## src/rtl/mc51_mem_ctrl.sv

```systemverilog
// 8051-core memory controller: turns psen/rd/we strobes into a registered request/ack backend cycle.
// Optional one-entry code-fetch buffer enabled by defining MC51_FETCH_CACHE_EN.
module mc51_mem_ctrl #(
    parameter logic [3:0] WAIT_CYC = 4'd0,
    parameter logic [7:0] TIMEOUT  = 8'd255
) (
    input  logic        clk,
    input  logic        rst,
    input  logic        mem_psen_n,
    input  logic        mem_rd_n,
    input  logic        mem_we_n,
    input  logic [15:0] mem_addr,
    input  logic [7:0]  mem_wdata,
    output logic [7:0]  mem_rdata,
    output logic        mem_data_rdy,
    output logic        ram_req,
    output logic        ram_we,
    output logic        ram_code,
    output logic [15:0] ram_addr,
    output logic [7:0]  ram_wdata,
    input  logic        ram_ack,
    input  logic [7:0]  ram_rdata,
    output logic        bus_err
);

    typedef enum logic [1:0] {S_IDLE, S_REQ, S_WAIT, S_DONE} state_t;

    state_t      state_reg, state_next;
    logic [15:0] ram_addr_reg;
    logic [7:0]  ram_wdata_reg;
    logic        ram_we_reg;
    logic        ram_code_reg;
    logic        read_reg;
    logic [7:0]  rdata_reg;
    logic [7:0]  mem_rdata_reg;
    logic        bus_err_reg;
    logic [3:0]  wait_cnt_reg;
    logic [7:0]  tmo_cnt_reg;

    // Priority psen > rd > we: only the winning strobe defines the access type.
    logic start, sel_code, sel_read, sel_write;
    assign start     = ~(mem_psen_n & mem_rd_n & mem_we_n);
    assign sel_code  = ~mem_psen_n;
    assign sel_read  = ~mem_psen_n | ~mem_rd_n;
    assign sel_write = mem_psen_n & mem_rd_n & ~mem_we_n;

    logic ack_hit, tmo_hit, wait_done;
    assign ack_hit   = (state_reg == S_REQ) && ram_ack;
    assign tmo_hit   = (state_reg == S_REQ) && !ram_ack && (tmo_cnt_reg == TIMEOUT - 8'd1);
    assign wait_done = (wait_cnt_reg == WAIT_CYC - 4'd1);

    logic       cache_hit;
    logic [7:0] cache_rdata;

`ifdef MC51_FETCH_CACHE_EN
    logic [15:0] cache_tag_reg;
    logic [7:0]  cache_data_reg;
    logic        cache_valid_reg;

    assign cache_hit   = ~mem_psen_n & cache_valid_reg & (cache_tag_reg == mem_addr);
    assign cache_rdata = cache_data_reg;

    // Only acknowledged fetches refill the buffer; timeouts and data writes leave it alone.
    always_ff @(posedge clk) begin
        if (rst) begin
            cache_tag_reg   <= 16'h0000;
            cache_data_reg  <= 8'h00;
            cache_valid_reg <= 1'b0;
        end else if (ack_hit && ram_code_reg) begin
            cache_tag_reg   <= ram_addr_reg;
            cache_data_reg  <= ram_rdata;
            cache_valid_reg <= 1'b1;
        end
    end
`else
    assign cache_hit   = 1'b0;
    assign cache_rdata = 8'h00;
`endif

    always_ff @(posedge clk) begin
        if (rst) begin
            state_reg <= S_IDLE;
        end else begin
            state_reg <= state_next;
        end
    end

    always_comb begin
        state_next = state_reg;
        case (state_reg)
            S_IDLE: begin
                if (start) begin
                    state_next = cache_hit ? S_DONE : S_REQ;
                end
            end
            S_REQ: begin
                if (ack_hit) begin
                    state_next = (WAIT_CYC != 4'd0) ? S_WAIT : S_DONE;
                end else if (tmo_hit) begin
                    state_next = S_DONE;
                end
            end
            S_WAIT: begin
                if (wait_done) begin
                    state_next = S_DONE;
                end
            end
            S_DONE: begin
                state_next = S_IDLE;
            end
            default: state_next = S_IDLE;
        endcase
    end

    always_comb begin
        mem_data_rdy = (state_reg == S_IDLE);
        ram_req      = (state_reg == S_REQ);
    end

    always_ff @(posedge clk) begin
        if (rst) begin
            ram_addr_reg  <= 16'h0000;
            ram_wdata_reg <= 8'h00;
            ram_we_reg    <= 1'b0;
            ram_code_reg  <= 1'b0;
            read_reg      <= 1'b0;
            rdata_reg     <= 8'h00;
            mem_rdata_reg <= 8'h00;
            bus_err_reg   <= 1'b0;
            wait_cnt_reg  <= 4'd0;
            tmo_cnt_reg   <= 8'd0;
        end else begin
            case (state_reg)
                S_IDLE: begin
                    if (start) begin
                        ram_addr_reg  <= mem_addr;
                        ram_wdata_reg <= mem_wdata;
                        ram_we_reg    <= sel_write;
                        ram_code_reg  <= sel_code;
                        read_reg      <= sel_read;
                        wait_cnt_reg  <= 4'd0;
                        tmo_cnt_reg   <= 8'd0;
                        if (cache_hit) begin
                            rdata_reg <= cache_rdata;
                        end
                    end
                end
                S_REQ: begin
                    tmo_cnt_reg <= tmo_cnt_reg + 8'd1;
                    if (ack_hit) begin
                        if (read_reg) begin
                            rdata_reg <= ram_rdata;
                        end
                    end else if (tmo_hit) begin
                        bus_err_reg <= 1'b1;
                        if (read_reg) begin
                            rdata_reg <= 8'hFF;
                        end
                    end
                end
                S_WAIT: begin
                    wait_cnt_reg <= wait_cnt_reg + 4'd1;
                end
                S_DONE: begin
                    if (read_reg) begin
                        mem_rdata_reg <= rdata_reg;
                    end
                end
                default: ;
            endcase
        end
    end

    assign mem_rdata = mem_rdata_reg;
    assign ram_we    = ram_we_reg;
    assign ram_code  = ram_code_reg;
    assign ram_addr  = ram_addr_reg;
    assign ram_wdata = ram_wdata_reg;
    assign bus_err   = bus_err_reg;

endmodule

```

## config.mk

```make
export PLATFORM = ihp-sg13g2
export DESIGN_NAME = mc51_mem_ctrl
export DESIGN_NICKNAME = d
export VERILOG_FILES = /design/src/rtl/mc51_mem_ctrl.sv
export SDC_FILE = /design/constraint.sdc
export NUM_CORES = 1
export LEC_CHECK = 0
export BUFFER_PORTS_ARGS = -buffer_cell sg13g2_buf_1
export CORE_ASPECT_RATIO = 0.6
export CORE_MARGIN = 20
export CORE_UTILIZATION = 53
export DETAILED_ROUTE_END_ITERATION = 10
export GPL_TIMING_DRIVEN = 0
export PLACE_DENSITY = 0.81
export SKIP_CTS_REPAIR_TIMING = 1
export SLEW_MARGIN = 25
export SYNTH_ARGS = -nofsm -noshare
export SYNTH_HDL_FRONTEND = slang
export SYNTH_SLANG_ARGS = --single-unit
```

## constraint.sdc

```tcl
create_clock -name clk -period 1.3 [get_ports clk]
set_input_delay 0.065 -clock clk [delete_from_list [all_inputs] [get_ports clk]]
set_output_delay 0.065 -clock clk [all_outputs]
set_load 0.01 [all_outputs]
```

==> results of run 1 <==
## through the flow
stage	cells	area [um^2]
floorplan	342	5227
global placement	415	5757
detailed placement	427	5844
CTS	450	6269
global route	490	6866
finish	490	6866
## cells in the mapped netlist
cell and n:
nor2_1 22, nand4_1 1, buf_1 11, a21o_1 3, tiehi 1, or2_1 1
buf_4 2, inv_2 2, mux2_1 5, nor2_2 1, inv_1 19, nand2_1 69
and2_1 4, o21ai_1 5, nand3_1 6, buf_8 1, xnor2_1 1, dfrbpq_1 58
a21oi_1 44, nand3b_1 1, and3_1 3, and4_1 2, nand2_2 1, a221oi_1 8
nand2b_1 2, nor2b_1 3, a22oi_1 6, buf_2 3
## tightest hold or removal path, cell delays in order
cell and delay [ps]:
buf_1 90, inv_1 40, a22oi_1 70, nor2_1 40
## area by class of cell
cell class	instances	share of cell area
plain buffers	17	0.02326
multi-input cells	188	0.2458
inverters	21	0.01718
clock inverters	6	0.004757
repair buffers	125	0.1768
flip-flops and latches	58	0.4138
tie cells	58	0.06131
clock buffers	17	0.05708
## kinds of logic (layout without fill, tap and decap cells)
kind of cell	count (synthesis)	in the layout	synth area share
XOR/XNOR	1	1	0.003016
flip-flops	58	58	0.5903
buffers and inverters	38	186	0.05767
AO/OA/AOI/OAI	66	66	0.1379
other	1	58	0.001508
AND/OR/NAND/NOR	116	116	0.1907
multiplexers	5	5	0.01885
## where the power goes
part	total (mW)	internal (mW)	switching, mW
combinational	0.386	0.174	0.212
clock	1.46	0.938	0.523
sequential	2.55	2.52	0.0303
total	4.39	3.63	0.765
## path summary, 6_finish.rpt
kind	startpoint	endpoint	slack [ps]	cells past startpoint
setup / recovery	state_reg[0]$_SDFFE_PP0P_	tmo_cnt_reg[7]$_SDFFE_PP0P_	120	8
hold / removal	mem_psen_n	ram_code$_SDFFE_PP0P_	20	4
setup reg to reg	state_reg[0]$_SDFFE_PP0P_	tmo_cnt_reg[7]$_SDFFE_PP0P_	120	8
hold reg to reg	bus_err$_SDFFE_PP0P_	bus_err$_SDFFE_PP0P_	290	2
## per-layer routing
layer / up-vias / global-route usage / part of all wire
Metal4: 0 / 0 / 0.015
Metal2: 1150 / 0.1808 / 0.53
Metal5: - / 0 / 0
Metal3: 38 / 0.1332 / 0.45
Metal1: 1333 / - / -
==> results.txt, run 1 <==
For this run, design rule violations remaining after detail routing come to 0. The upper clock frequency limit was 0.8492 GHz; the die outline area was 18560 um^2. The H-tree was split into 4 levels. The filler cells instantiated in the layout total 318. The number of warnings issued by yosys was 1; the number of flip-flops and latches in the synthesized netlist was 58.

Critical path capture point type: a flop. The routed design has 11220 um of wire. Wire segments on Metal3 add up to 5078 um in the final route.

The checks that failed: max-fanout violations. In this design, the stage delay of the slowest critical-path cell is 200 ps. The critical path goes through buf_8 -> buf_2 -> nand2b_1 -> inv_2 -> buf_2 -> nand4_1 -> mux2_1 -> nor2_1.

The run gives 15710 um as the first-pass GRT wire length. Summing all multi-input logic gate instances after layout gives 1687 um^2. The post-synthesis to final-layout area growth was 42.63%; the share of the core filled with cells in the final layout was 0.8244. The number of max-slew violations in the final report was 0.

The core region is 8328 um^2. STA classifies the critical path startpoint as a flop. The power per unit of standard cell area was 639.9 nW/um^2. The share of the cycle needed by the critical path after routing works out to 0.9058. Setup repair after global routing left no endpoint under its margin.

The required time of the critical path is 1500 ps, and the number of iterations in the first detailed-routing pass is 4. During I/O placement, the number of pins put on the boundary was 75. TritonCTS built the clock tree. The standby leakage power was 139.1 nW. Yosys attributes the largest share of cell area to dfrbpq_1 59%, nand2_1 10%, a21oi_1 8.3%. Count of buffers inserted at the top-level ports: 73. In this run the deepest clock path goes through 2 buffers. The class of the worst hold path is in2reg. The clock-pin slew on the worst setup and hold paths is 30 ps. 0 antenna diodes ended up in the layout. In this run the vertical extent of the chip is 113.8 um. At the end of routability-driven placement, the weighted congestion stood at 0.5371. The number of max-fanout violations in the final report was 1.

Hold timing on the final database bottoms out at a slack of 22.73 ps. The number of DRC markers in iteration 0 was 93; the site row count was 18. For this floorplan the total number of well-tap instances is 0. Most common cell after layout, fill and taps aside: buf_1. Dividing the detail-routed wire length by the instance count gives 22.90 um. The logs give 4.393 mW for the overall power and 0 for the remaining number of nets flagged by the antenna check after routing. Total overflow reported by the global router: 0. Count of buffer and inverter cells on the critical path: 4.

The number of clock buffers inserted by TritonCTS was 17; the clock latency on the worst-skew pair was 330 ps. Sequential cell area fraction in the yosys report: 0.5903. The synthesized area divided by synthesized cell count is 16.89 um^2. The type of the worst setup path was reg2reg. The number of different library cells used by synthesis comes to 28. The overall fraction of global-route tracks in use came out at 0.07699.

On the critical path the largest part of the delay comes from buffers and inverters. The sequential cells in the finished layout cover a total of 2841 um^2. Worst-path cell with the longest stage delay: dfrbpq_1. The final setup TNS is 0 ps, and the placement-stage worst setup slack is 49.76 ps. The flow ran to the end, but the final reports show violations. The area share of the largest cell type after synthesis was 0.5903. The final setup violation count was 0.

The register with the most flip-flops in the layout has 16 of them. For the number of global-route vias before repair, the log shows 2470. The final period demand of the worst path was 1178 ps. The number of nets in the layout came out at 524. The logs give 285 for the gate count after technology mapping and 5975 um for the Metal2 layer wirelength in the final routing.

dfrbpq_1 takes more of the synthesized area than any other cell. Along the worst path, the maximum fanout reaches 8. The effective utilization at floorplan was 0.5780. Remaining max-slew budget at the tightest pin: 0.9014. The tree is rooted in a buf_4. The synthesized area was 4814 um^2; the number of clock sinks was 58. Entering global routing, the biggest net connects 17 pins.

In the detailed route, the total length drawn on Metal4 is 167 um. The tools report the data arrival time of the critical path as 1380 ps. Transition time at the pin with the least slew margin: 247.1 ps. The fraction of final layout cells with drive strength greater than 1 works out to 0.06327.

The HPWL after detailed placement is 7855 um. The initial antenna violation count was 0; the post-route worst setup slack was 122.4 ps. The worst clock skew came out at 5.534 ps. The run gives 2521 as the total via count in the routed design. The worst-case IR drop observed on VDD is 8706 uV. After detailed routing, the number of vias per cell comes to 5.145.

The floorplan step set the die width to 163.0 um. The tool flagged a number of max-cap violations equal to 0. The library cells used most frequently in the layout, excluding fill and tap cells, are 99 x buf_1, 69 x nand2_1, 58 x dfrbpq_1, 58 x tiehi, 44 x a21oi_1. By instance count, the cell type seen most on the critical path is buf_2.

The tools report the final count of hold timing violations as 0.
Note: power is estimated with default switching activity, not from simulation.
==> run 2: changes to the inputs <==
--- a/config.mk
+++ b/config.mk
@@ -8,10 +8,10 @@
 export BUFFER_PORTS_ARGS = -buffer_cell sg13g2_buf_1
 export CORE_ASPECT_RATIO = 0.6
 export CORE_MARGIN = 20
-export CORE_UTILIZATION = 53
+export CORE_UTILIZATION = 50
 export DETAILED_ROUTE_END_ITERATION = 10
 export GPL_TIMING_DRIVEN = 0
-export PLACE_DENSITY = 0.81
+export PLACE_DENSITY = 0.77
 export SKIP_CTS_REPAIR_TIMING = 1
 export SLEW_MARGIN = 25
 export SYNTH_ARGS = -nofsm -noshare
==> run 2 against run 1 <==
Power is 0.11% lower. Combinational power hardly changed. Via count is 1.9% lower. Flip-flop and latch count stayed put. Sequential share of layout area hardly changed. Clock-buffer cell count stayed put. Sequential power hardly changed. Design area is 0.11% lower. Critical path depth stayed put. Setup slack worse by 34 ps. Largest cell class unchanged. Global-route usage is 0.52 points lower. The flow still finishes with violations (max-fanout violations). First-iteration DRC count is 58% higher.
==> results.txt, run 2 (synthesis gave the netlist of run 1 again) <==
Clock root buffer master: buf_4. The run gives 0 (unchanged) as the number of remaining DRC errors. The number of nets in the layout is 522 (-0.38%). The total overflow reported by the global router is 0 (unchanged). The total via count in the routed design is 2474 (-1.9%), and the height of the die is 116 um (+1.9%). The area occupied by multi-input gates is 1687 um^2 (unchanged), and the number of DRC markers in iteration 0 is 147 (+58%). The effective utilization at floorplan came out at 0.5309 (-0.04708). The tools report the maximum resistive drop on vdd as 10630 uV (+22%). The number of diodes came out at 0 (unchanged). The final routed wire length divided by cell count came out at 22.14 um (-3.3%). The number of iterations in the first detailed-routing pass is 4 (unchanged), and the switching power of the nets is 759.9 uW (-0.71%). The number of global-route vias before repair came out at 2463 (-0.28%). The number of cells traversed by the worst register-to-register path is 8 (unchanged), and the transition time at the pin with the least slew margin is 235.4 ps (-11.73 ps).

For the internal power contribution, the log shows 3.628 mW (about the same). The first-pass GRT wire length is 15700 um (about the same), and the standby leakage power is 187.7 nW (+35%). The worst setup path is captured at a flop.

The placed wire-length estimate came out at 7756 um (-1.3%). The max-capacitance violation count was 0 (unchanged); the footprint of the flip-flops and latches was 2841 um^2 (unchanged). The fill cell total of the finished layout was 369 (+16%); the clock latency on the worst-skew pair was 320 ps (about the same). The overall power was 4.389 mW (-0.11%); the number of well taps was 0 (unchanged). The final setup violation count is 0 (unchanged), and the initial antenna violation count is 0 (unchanged). The required time of the critical path came out at 1470 ps (-30 ps). The maximum fanout along the worst path is 8 (unchanged). The count of buffers inserted at the top-level ports works out to 73 (unchanged). The library cells used most frequently in the layout, excluding fill and tap cells, are 96 x buf_1, 69 x nand2_1, 58 x dfrbpq_1, 58 x tiehi, 44 x a21oi_1.

The number of cells on the worst hold path is 4 (unchanged), and the number of clock sinks is 58 (unchanged). The number of max-slew violations in the final report was 0 (unchanged); the share of the core filled with cells in the final layout was 0.7565 (-0.06795). The share of the cycle needed by the critical path after routing was 0.9320 (+0.02620). The fraction of final layout cells with drive strength greater than 1 came out at 0.06557 (+0.002308).

The run finished, with violations left. The tools report the number of clock buffers inserted by TritonCTS as 17 (unchanged). The run gives 0.5595 (+4.2%) as the routability congestion estimate from global placement.

The floorplan core area came out at 9067 um^2 (+8.9%). The count of pins on the block boundary was 75 (unchanged); the post-synthesis to final-layout area growth was 42.48%. The worst setup path is of the reg2reg kind. The final count of hold timing violations is 0 (unchanged), and the sequential group share of total power is 0.580 (about the same). The library cell used most frequently in the layout, excluding fill and tap cells, is buf_1. The logs give 4.219 ps (-1.314 ps) for the worst clock skew and 0.07177 (-0.005226) for the overall fraction of global-route tracks in use.

The clock-pin slew on the worst setup and hold paths is 30 ps (about the same), and the largest net degree at the start of global routing is 17 (unchanged). The tools report the total wire length as 10800 um (-3.7%). The site row count was 19 (+1); the die outline area was 19330 um^2 (+4.2%).

TritonCTS built the clock tree. The switching share of power was 0.1732 (-0.001061). The remaining number of nets flagged by the antenna check after routing is 0 (unchanged). The tools report the startpoint type of the worst setup path as a flop.

The count of H-tree levels built during CTS was 4 (unchanged); the die span in x was 166.7 um (+2.2%). The final period demand of the worst path came out at 1212 ps (+34.06 ps). The checks that failed: max-fanout violations. The flip-flop count of the largest register, all copies and words added was 16 (unchanged); the upper clock frequency limit was 0.8253 GHz (-2.8%). For the number of max-fanout violations in the final report, the log shows 1 (unchanged). The tools report the final setup TNS as 0 ps (unchanged). The tools report the remaining max-slew budget at the tightest pin as 0.9061 (+0.004678). The power per unit of standard cell area works out to 639.9 nW/um^2 (about the same). Class of the worst hold path: in2reg. Via density per instance: 5.070 (-1.5%). For the number of buffers on the longest clock path, the log shows 2 (unchanged). The data arrival time of the critical path is 1390 ps (about the same).

The part of the power in the clock network was 0.331 (-0.002); the portion of total power attributed to combinational logic was 0.088 (about the same).
run 2: power by group through the flow:
stage	sequential (mW)	clock, mW	combinational [mW]
global placement	2.56	0	0.286
CTS	2.55	1.47	0.309
detailed placement	2.57	0	0.307
floorplan	2.57	0	0.165
global route	2.55	1.56	0.431
finish	2.55	1.45	0.387
run 2: metrics by stage:
stage	area (um^2)	hold slack, ps	std cells	worst slack [ps]
5_1_grt	6858	20.08	488	-23.20
2_1_floorplan	5227	170.8	342	340.2
6_report	6858	27.47	488	88.37
3_5_place_dp	5844	234.2	427	9.798
3_3_place_gp	5757	230.6	415	184.7
4_1_cts	6269	-109.7	450	-14.36
run 2: area by class of cell:
class,instances,share of cell area
Sequential cell,58,0.4143
Inverter,21,0.01720
Buffer,17,0.02328
Clock inverter,6,0.004762
Multi-Input combinational cell,188,0.2460
Timing Repair Buffer,123,0.1759
Clock buffer,17,0.05714
Tie cell,58,0.06138
run 2: path summary, 6_finish.rpt:
check                                          startpoint                   endpoint  slack, ps
worst max-delay path            state_reg[0]$_SDFFE_PP0P_  rdata_reg[7]$_SDFFE_PP0P_         90
worst min-delay path                             mem_we_n        ram_we$_SDFFE_PP0P_         30
worst max register to register  state_reg[0]$_SDFFE_PP0P_  rdata_reg[7]$_SDFFE_PP0P_         90
worst min register to register        ram_we$_SDFFE_PP0P_        ram_we$_SDFFE_PP0P_        290
run 2: metal layers:
metal,track usage,share of wire,vias up,wire length [um]
Metal2,0.1619,0.52,1108,5565
Metal5,0,0,-,0
Metal4,0,0.011,0,119
Metal1,-,-,1336,-
Metal3,0.1285,0.47,30,5117
run 2: worst max-delay path: stages (launching register included):
cell and delay [ps]:
dfrbpq_1 210, buf_8 90, buf_2 110, nand2b_1 120, inv_2 90, and2_1 110
o21ai_1 50, buf_4 110, a221oi_1 170
==> run 3: changes to the inputs <==
--- a/config.mk
+++ b/config.mk
@@ -6,12 +6,14 @@
 export NUM_CORES = 1
 export LEC_CHECK = 0
 export BUFFER_PORTS_ARGS = -buffer_cell sg13g2_buf_1
+export CELL_PAD_IN_SITES_DETAIL_PLACEMENT = 0
+export CELL_PAD_IN_SITES_GLOBAL_PLACEMENT = 2
 export CORE_ASPECT_RATIO = 0.6
 export CORE_MARGIN = 20
-export CORE_UTILIZATION = 50
+export CORE_UTILIZATION = 34
 export DETAILED_ROUTE_END_ITERATION = 10
 export GPL_TIMING_DRIVEN = 0
-export PLACE_DENSITY = 0.77
+export PLACE_DENSITY_LB_ADDON = 0.1
 export SKIP_CTS_REPAIR_TIMING = 1
 export SLEW_MARGIN = 25
 export SYNTH_ARGS = -nofsm -noshare
==> run 3 against run 2 <==
The flow still finishes with violations (max-fanout violations). Combinational power decreased by 4%. Via count down 4.7%. Register-to-register slack barely moved. Maximum frequency rose by 1.1%. Clock power up 76%. Wire length rose by 0.31%. Critical path type unchanged. Largest power group unchanged.
==> results.txt, run 3 (synthesis gave the netlist of run 1 again) <==
The required time of the critical path came out at 1450 ps (-20 ps). For the final setup violation count, the log shows 0 (unchanged). The tools report the first-pass GRT wire length as 16440 um (+4.7%).

The tools report the site row count as 23 (+4). The cell family contributing the most delay on the critical path is buffers and inverters. The flip-flop count of the largest register, all copies and words added is 16 (unchanged), and the worst clock skew is 7.063 ps (+2.843 ps). The logs give 8222 um (+6.0%) for the placed wire-length estimate and 0 (unchanged) for the number of well taps.

The post-synthesis to final-layout area growth works out to 49.15%. The clock latency on the worst-skew pair came out at 300 ps (-20 ps). The die outline area is 25590 um^2 (+32%), and the number of global-route vias before repair is 2580 (+4.8%). The tools report the number of max-fanout violations in the final report as 1 (unchanged).

Class of the worst hold path: in2reg. Number of DRC markers in iteration 0: 100 (-32%). The total overflow reported by the global router was 0 (unchanged); the number of buffers on the longest clock path was 2 (unchanged). For the count of pins on the block boundary, the log shows 75 (unchanged). TritonCTS built the clock tree.

Transition time at the pin with the least slew margin: 247.0 ps (+11.63 ps). The count of buffer and inverter cells on the critical path works out to 4 (unchanged). The final routed wire length divided by cell count was 22.43 um (+1.3%). The power per unit of standard cell area was 761.9 nW/um^2 (+19%). The tools report the final count of hold timing violations as 0 (unchanged).

The worst reg2reg path startpoint was state_reg[0]$_SDFFE_PP0P_. Total wire length: 10840 um (+0.31%). The critical path capture point type is a flop. The startpoint of the most critical setup path was state_reg[0]$_SDFFE_PP0P_. For the standby leakage power, the log shows 428.0 nW (+130%). Routability congestion estimate from global placement: 0.5206 (-7.0%). In the layout the commonest cells are 91 x buf_1, 69 x nand2_1, 58 x dfrbpq_1, 58 x tiehi, 44 x a21oi_1.

The via density per instance is 4.880 (-3.7%). Effective utilization at floorplan: 0.3616 (-0.1693). The count of H-tree levels built during CTS was 4 (unchanged); the number of clock sinks was 58 (unchanged).

The final period demand of the worst path is 1198 ps (-13.30 ps). For the number of iterations in the first detailed-routing pass, the log shows 4 (unchanged). Delay contributed by the slowest stage of the critical path: 200 ps (about the same). The flow ran to the end, but the final reports show violations. Among all stages on the critical path, the largest delay is contributed by dfrbpq_1. The run gives 0 (unchanged) as the number of max-slew violations in the final report. The clock-pin slew on the worst setup and hold paths works out to 30 ps (about the same). The count of buffers inserted at the top-level ports was 73 (unchanged); the number of nets in the layout was 517 (-0.96%). The die span in x is 193.6 um (+16%), and the share of the cycle needed by the critical path after routing is 0.9218 (-0.01023). The tools report the number of remaining DRC errors as 0 (unchanged). The checks that failed: max-fanout violations.

The logs give 0 (unchanged) for the initial antenna violation count and 17 (unchanged) for the number of clock buffers inserted by TritonCTS. Final setup TNS: 0 ps (unchanged). The tree is rooted in a buf_8. The number of placed cells counting well taps came out at 427 (unchanged). The run gives 13310 um^2 (+47%) as the floorplan core area. Critical hold path startpoint: mem_we_n. The type of the worst setup path was reg2reg. The max-capacitance violation count is 0 (unchanged), and the maximum resistive drop on vdd is 20430 uV (+92%). Number of diodes: 0 (unchanged).

The tools report the remaining max-slew budget at the tightest pin as 0.9015 (-0.004638). The signal on the critical path passes through or2_1 -> buf_1 -> inv_2 -> nand2_2 -> buf_2 -> buf_4 -> nand2_1 -> a21oi_1. Fraction of final layout cells with drive strength greater than 1: 0.06625 (+0.0006788). The largest net degree at the start of global routing came out at 17 (unchanged).

The tools report the total via count in the routed design as 2357 (-4.7%). The library cell used most frequently in the layout, excluding fill and tap cells, is buf_1. For the remaining number of nets flagged by the antenna check after routing, the log shows 0 (unchanged). STA classifies the critical path startpoint as a flop.

Maximum fanout along the worst path: 8 (unchanged). The overall power came out at 5.470 mW (+25%). The tools report the upper clock frequency limit as 0.8345 GHz (+1.1%).

The data arrival time of the critical path was 1350 ps (-40 ps); the height of the die was 132.2 um (+14%). The logs give 0.05899 (-0.01278) for the overall fraction of global-route tracks in use and 483 (-1.0%) for the non-filler instance count after layout.
-- run 3: cell types whose count changed in the layout (fill, tap and decap cells not counted) --
cell    delta
buf_4      -1
buf_1      -5
buf_16    +16
buf_8     -15
-- run 3: worst paths after layout --
kind	to	slack, ps	depth (start not counted)
worst min register to register	bus_err$_SDFFE_PP0P_	280	2
worst min-delay path	ram_we$_SDFFE_PP0P_	50	4
worst max register to register	ram_addr[7]$_SDFFE_PP0P_	100	8
worst max-delay path	ram_addr[7]$_SDFFE_PP0P_	100	8
-- run 3: area by class of cell --
class,count,area [um^2]
inverter,21,117.9
tie,58,420.9
clock buffer,17,749.3
multi-input combinational,188,1687
fill,763,6133
sequential,58,2841
timing repair buffer,119,1178
clock inverter,6,32.66
buffer,16,152.4
-- run 3: per-stage QoR --
stage | instance area (um^2) | util | hold WS, ps | setup slack (ps)
2_1_floorplan | 5227 | - | 170.8 | 340.2
3_3_place_gp | 5757 | 0.4325 | 232.2 | 198.1
3_5_place_dp | 5844 | 0.4390 | 233.8 | 42.94
4_1_cts | 6626 | 0.4978 | -77.93 | 15.02
5_1_grt | 7180 | 0.5393 | 52.41 | -0.4088
6_report | 7180 | 0.5393 | 46.09 | 101.7
-- run 3: tightest hold or removal path: stages --
cell     delay (ps)
buf_1            90
inv_1            50
a21oi_1          70
nor2b_1          30
-- run 3: power by group --
group	switching, mW	total (mW)	internal, mW
Combinational	0.203	0.373	0.170
Sequential	0.0294	2.55	2.52
Clock	0.697	2.55	1.85
-- run 3: metal layers --
layer	routed length [um]	track usage
Metal2	5529	0.1340
Metal3	5259	0.1046
Metal4	45	0
Metal5	0	0
